===== src/rtl/branch_target_predictor.sv =====
// Fetch-stage branch target buffer: direct-mapped, per-entry saturating
// direction counter, combinational lookup and resolution, EX-stage write-back,
// and saturating performance counters for lookups and mispredicts.
module branch_target_predictor #(
  parameter int ENTRIES  = 16,
  parameter int CTR_BITS = 2,
  parameter int PERF_W   = 32
) (
  input  logic              CLK,
  input  logic              nRST,
  input  logic              lookup_en,
  input  logic [31:0]       lookup_pc,
  output logic              pred_hit,
  output logic              pred_taken,
  output logic [31:0]       pred_target,
  input  logic              upd_en,
  input  logic [31:0]       upd_pc,
  input  logic              upd_taken,
  input  logic [31:0]       upd_target,
  input  logic              upd_pred_taken,
  input  logic [31:0]       upd_pred_target,
  input  logic              flush,
  output logic              mispredict,
  output logic [31:0]       redirect_pc,
  output logic [PERF_W-1:0] perf_lookups,
  output logic [PERF_W-1:0] perf_mispredicts
);

  localparam int IDX_W = $clog2(ENTRIES);
  localparam int TAG_W = 30 - IDX_W;
  localparam logic [CTR_BITS-1:0] CTR_WEAK = CTR_BITS'(1) << (CTR_BITS - 1);

  // Control state (reset): valid bits and direction counters.
  logic [ENTRIES-1:0]  valid_q;
  logic [CTR_BITS-1:0] ctr_q [ENTRIES];
  // Data state (not reset): tags and word-aligned targets.
  logic [TAG_W-1:0]    tag_q [ENTRIES];
  logic [29:0]         tgt_q [ENTRIES];

  logic [IDX_W-1:0] lk_idx;
  logic [TAG_W-1:0] lk_tag;
  logic [IDX_W-1:0] upd_idx;
  logic [TAG_W-1:0] upd_tag;
  logic             upd_hit;

  function automatic logic [CTR_BITS-1:0] ctr_sat_inc(input logic [CTR_BITS-1:0] c);
    return (c == '1) ? c : c + 1'b1;
  endfunction

  function automatic logic [CTR_BITS-1:0] ctr_sat_dec(input logic [CTR_BITS-1:0] c);
    return (c == '0) ? c : c - 1'b1;
  endfunction

  function automatic logic [PERF_W-1:0] perf_sat_inc(input logic [PERF_W-1:0] c);
    return (c == '1) ? c : c + 1'b1;
  endfunction

  assign lk_idx  = lookup_pc[IDX_W+1:2];
  assign lk_tag  = lookup_pc[31:IDX_W+2];
  assign upd_idx = upd_pc[IDX_W+1:2];
  assign upd_tag = upd_pc[31:IDX_W+2];
  assign upd_hit = valid_q[upd_idx] && (tag_q[upd_idx] == upd_tag);

  // Zero-latency lookup; outputs are meaningful whether or not lookup_en is set.
  always_comb begin
    pred_hit    = valid_q[lk_idx] && (tag_q[lk_idx] == lk_tag);
    pred_taken  = pred_hit && ctr_q[lk_idx][CTR_BITS-1];
    pred_target = pred_taken ? {tgt_q[lk_idx], 2'b00} : lookup_pc + 32'd4;
  end

  // Resolution: compare the carried-down prediction against the actual outcome.
  always_comb begin
    mispredict  = upd_en && ((upd_pred_taken != upd_taken) ||
                             (upd_taken && (upd_pred_target != upd_target)));
    redirect_pc = upd_taken ? upd_target : upd_pc + 32'd4;
  end

  // Valid bits and counters: flush beats update; hits train, taken misses allocate.
  always_ff @(posedge CLK or negedge nRST) begin
    if (!nRST) begin
      valid_q <= '0;
      for (int i = 0; i < ENTRIES; i++) ctr_q[i] <= '0;
    end else if (flush) begin
      valid_q <= '0;
    end else if (upd_en) begin
      if (upd_hit) begin
        ctr_q[upd_idx] <= upd_taken ? ctr_sat_inc(ctr_q[upd_idx])
                                    : ctr_sat_dec(ctr_q[upd_idx]);
      end else if (upd_taken) begin
        valid_q[upd_idx] <= 1'b1;
        ctr_q[upd_idx]   <= CTR_WEAK;
      end
    end
  end

  // Tag and target payload: written on any taken update (hit retarget or allocate).
  always_ff @(posedge CLK) begin
    if (!flush && upd_en && upd_taken) begin
      tag_q[upd_idx] <= upd_tag;
      tgt_q[upd_idx] <= upd_target[31:2];
    end
  end

  // Performance counters saturate at all-ones and clear only on reset.
  always_ff @(posedge CLK or negedge nRST) begin
    if (!nRST) begin
      perf_lookups     <= '0;
      perf_mispredicts <= '0;
    end else begin
      if (lookup_en)  perf_lookups     <= perf_sat_inc(perf_lookups);
      if (mispredict) perf_mispredicts <= perf_sat_inc(perf_mispredicts);
    end
  end

endmodule


===== config.mk =====
export PLATFORM = ihp-sg13g2
export DESIGN_NAME = branch_target_predictor
export DESIGN_NICKNAME = d
export VERILOG_FILES = /design/src/rtl/branch_target_predictor.sv
export SDC_FILE = /design/constraint.sdc
export NUM_CORES = 2
export LEC_CHECK = 0
export BUFFER_PORTS_ARGS = -buffer_cell sg13g2_buf_2
export CAP_MARGIN = 20
export CORE_ASPECT_RATIO = 1.1
export CORE_UTILIZATION = 38
export CTS_BUF_LIST = sg13g2_buf_8
export CTS_CLUSTER_SIZE = 8
export DETAILED_ROUTE_END_ITERATION = 10
export MAX_ROUTING_LAYER = Metal4
export PLACE_DENSITY = 0.51
export SYNTH_ARGS = -nofsm -noshare
export SYNTH_HDL_FRONTEND = slang
export SYNTH_SLANG_ARGS = --single-unit
export TNS_END_PERCENT = 30

===== constraint.sdc =====
create_clock -name CLK -period 2.29 [get_ports CLK]
set_input_delay 0.1145 -clock CLK [delete_from_list [all_inputs] [get_ports CLK]]
set_output_delay 0.1145 -clock CLK [all_outputs]
set_load 0.1 [all_outputs]

==> impl_metrics.ini <==
[die]
io_pins = 266
die_h_um = 566
rows = 140
die_w_um = 518
taps = 0
die_area_um2 = 293000
initial_core_util_pct = 38.2
fp.coreArea_um2 = 255000

[timing]
worst_slew_pin_slew_ns = 0.452
hold_viol_final = 0
min_period_ns = 2.94
layout_setup_ws_ns = -0.645
setup_viol = 44
fmax_mhz = 341
rsz0062_at_grt = true
setup_tns_ns = -20.85
clock_skew_ns = 0.0170
drv_fanout = 1
slew_headroom_pct = 82.0
whs_ns = 0.0533
final-max-slew-violation-count = 0
fin_crit_sh_pct = 128

[worst_setup_path]
cp_max_fo = 8
cp-end-kind = output port
path_class = flip-flop to output port
arrival_ns = 2.82
cp-start-kind = flip-flop
cp_data_required_time_ns = 2.18

[routing]
route.detailed.drc = 0
vias = 35200
drt-pass1-iter-count = 5
wl_per_cell_um = 43.8
vias_per_cell = 6.25
route.antenna.remaining_nets = 0
first_iter_violations = 1627
finalWirelength_um = 247000

[layout]
nets = 5760
fillers = 14100
drive_gt1_share_pct = 16.2
synthToLayoutAreaGrowth_pct = 22.4
antenna_cells = 0
final_cell_mix = mux2_1 (1020), dfrbpq_1 (963), tiehi (896)
final_common_cell = mux2_1
fin_area_um2 = 119000

[synthesis]
synth_cells = 3880
yosys_register_bits = 1008
ys_warn_count = 1
synth.top_cell.area_share_pct = 50.7
synth_cell_types = 36
synthTopCellsByArea = dfrbpq_1 (51%), mux2_1 (20%), mux4_1 (14%)
yosys.area.top_type = dfrbpq_1
avgSynthCellArea_um2 = 25.1
netlist_area_um2 = 97300
ys_seq_area_share_pct = 50.7

[global_routing]
grt_pass1_vias = 38400
grt_max_degree = 17
grt_usage_pct = 14.7
grt.overflow.total = 0
grt_pass1_wl_um = 344000
antenna_found_initial = 4

[status]
status = complete, but fails checks
violations = fanout limit, setup timing

[placed_design]
postPlaceCellArea_um2 = 114000
routabilityCongestion = 0.668
dp_hpwl_um = 192000
io_buffer_count = 265

[clock_network]
clock-root-buffer = buf_8
cts_sinks = 1008
htree_levels = 5
cts_made_buffers = 176
clk_latency_ns = 0.49
clockBufferDepth = 4
clk_pin_slew_worst_paths_ns = 0.04
cts_tree = done

[power_and_ir_drop]
p_per_area_nw_per_um2 = 373
peakVddDrop_uv = 7450
p_leak_nw = 9370

[min_path]
min_path_type = input pin to flip-flop

[flow_run]
maxCapViolations = 0
-- Yosys cell counts --
| master | number |
|---|---|
| nand3b_1 | 4 |
| nor3_1 | 22 |
| mux4_1 | 364 |
| nor2_2 | 2 |
| inv_2 | 2 |
| buf_8 | 52 |
| nor3_2 | 2 |
| o21ai_1 | 108 |
| and4_1 | 19 |
| nor2_1 | 81 |
| or3_1 | 2 |
| nor2b_1 | 30 |
| mux2_1 | 1051 |
| a21o_1 | 25 |
| nor4_2 | 1 |
| and3_1 | 10 |
| nand3_1 | 53 |
| nand2b_1 | 58 |
| inv_1 | 66 |
| dfrbpq_1 | 1008 |
| nand4_1 | 38 |
| nor4_1 | 18 |
| nand2_1 | 120 |
| buf_16 | 3 |
| tiehi | 1 |
| a221oi_1 | 14 |
| xnor2_1 | 119 |
| buf_2 | 107 |
| or2_1 | 16 |
| xor2_1 | 82 |
| a22oi_1 | 42 |
| a21oi_1 | 23 |
| and2_1 | 25 |
| buf_4 | 59 |
| buf_1 | 248 |
| or4_1 | 5 |
-- repair_timing --
action | in CTS | in global routing
gates resized for setup | 85 | 28
pin swaps | 7 | 8
setup buffers | 12 | 8
hold buffers | 49 | 1
endpoints found under the setup margin | 49 | 75
hold endpoints to repair | 266 | 2
cloned | 0 | 0
-- worst max-delay path, stage by stage (launching register included) --
cell	delay, ns
dfrbpq_2	0.19
mux4_1	0.19
mux2_1	0.12
mux2_1	0.15
xnor2_1	0.11
nand4_1	0.34
buf_4	0.17
nor4_2	0.12
nand4_1	0.17
buf_4	0.13
nand2b_2	0.12
buf_8	0.13
buf_8	0.10
buf_1	0.08
and2_2	0.11
buf_16	0.09
-- metal layers --
metal | track usage, % | part of all wire, % | wire, um | vias up
Metal1 | - | - | - | 18000
Metal2 | 24.4 | 51 | 126000 | 16800
Metal3 | 18.6 | 47 | 117000 | 450
Metal4 | 0.154 | 1.6 | 4050 | 0
Metal5 | - | 0 | 0 | -
-- kinds of logic (layout without fill, tap and decap cells) --
family          count (synthesis)  in the layout  synth area share [%]
flops                        1008           1008                  50.7
buf+inv                       537           1391                  5.51
simple gates                  506            506                  4.67
compound gates                212            212                  2.22
other cells                     1            896               0.00746
mux                          1415           1415                  33.8
xor+xnor                      201            201                  3.00
-- power by group --
group	switching (W)	total, W	internal (W)
Sequential	0.000974	0.0277	0.0267
Clock	0.00481	0.0105	0.00572
Combinational	0.00283	0.00616	0.00332
Total	0.00862	0.0444	0.0357
-- final timing paths --
check / from / end / cells past startpoint / slack, ns
max reg2reg: tag_q[13][18] / ctr_q[23] / 13 / 0.06
max in group asynchronous: nRST / perf_lookups[0] / 5 / 1.30
min in group asynchronous: nRST / perf_lookups[12] / 2 / 0.28
max: tag_q[4][18] / pred_target[1] / 15 / -0.65
min reg2reg: perf_lookups[12] / perf_lookups[12] / 1 / 0.29
min: upd_target[30] / tgt_q[9][28] / 2 / 0.05
-- registers in the layout (all words and copies together) (netlist names) --
signal,flops
valid_q,16
perf_mispredicts,32
perf_lookups,32
tgt_q,480
tag_q,416
ctr_q,32
-- stage by stage --
stage | setup WS, ns | power, W | cells | util [%]
floorplan | -0.194 | 0.0318 | 4775 | -
global placement | -0.715 | 0.0339 | 5378 | 44.5
detailed placement | -1.03 | 0.0339 | 5379 | 44.5
CTS | -0.809 | 0.0445 | 5621 | 46.6
global route | -0.888 | 0.0457 | 5629 | 46.7
finish | -0.645 | 0.0444 | 5629 | 46.7
-- final cells by class --
type | instances | area (um2) | share of cell area, %
flip-flops and latches | 1008 | 49500 | 41.5
multi-input cells | 2334 | 42700 | 35.8
repair buffers | 1141 | 15900 | 13.3
tie cells | 896 | 6500 | 5.46
clock buffers | 177 | 4170 | 3.51
inverters | 68 | 379 | 0.318
clock inverters | 5 | 32.7 | 0.0274
Power figures use the tool's default switching activity.
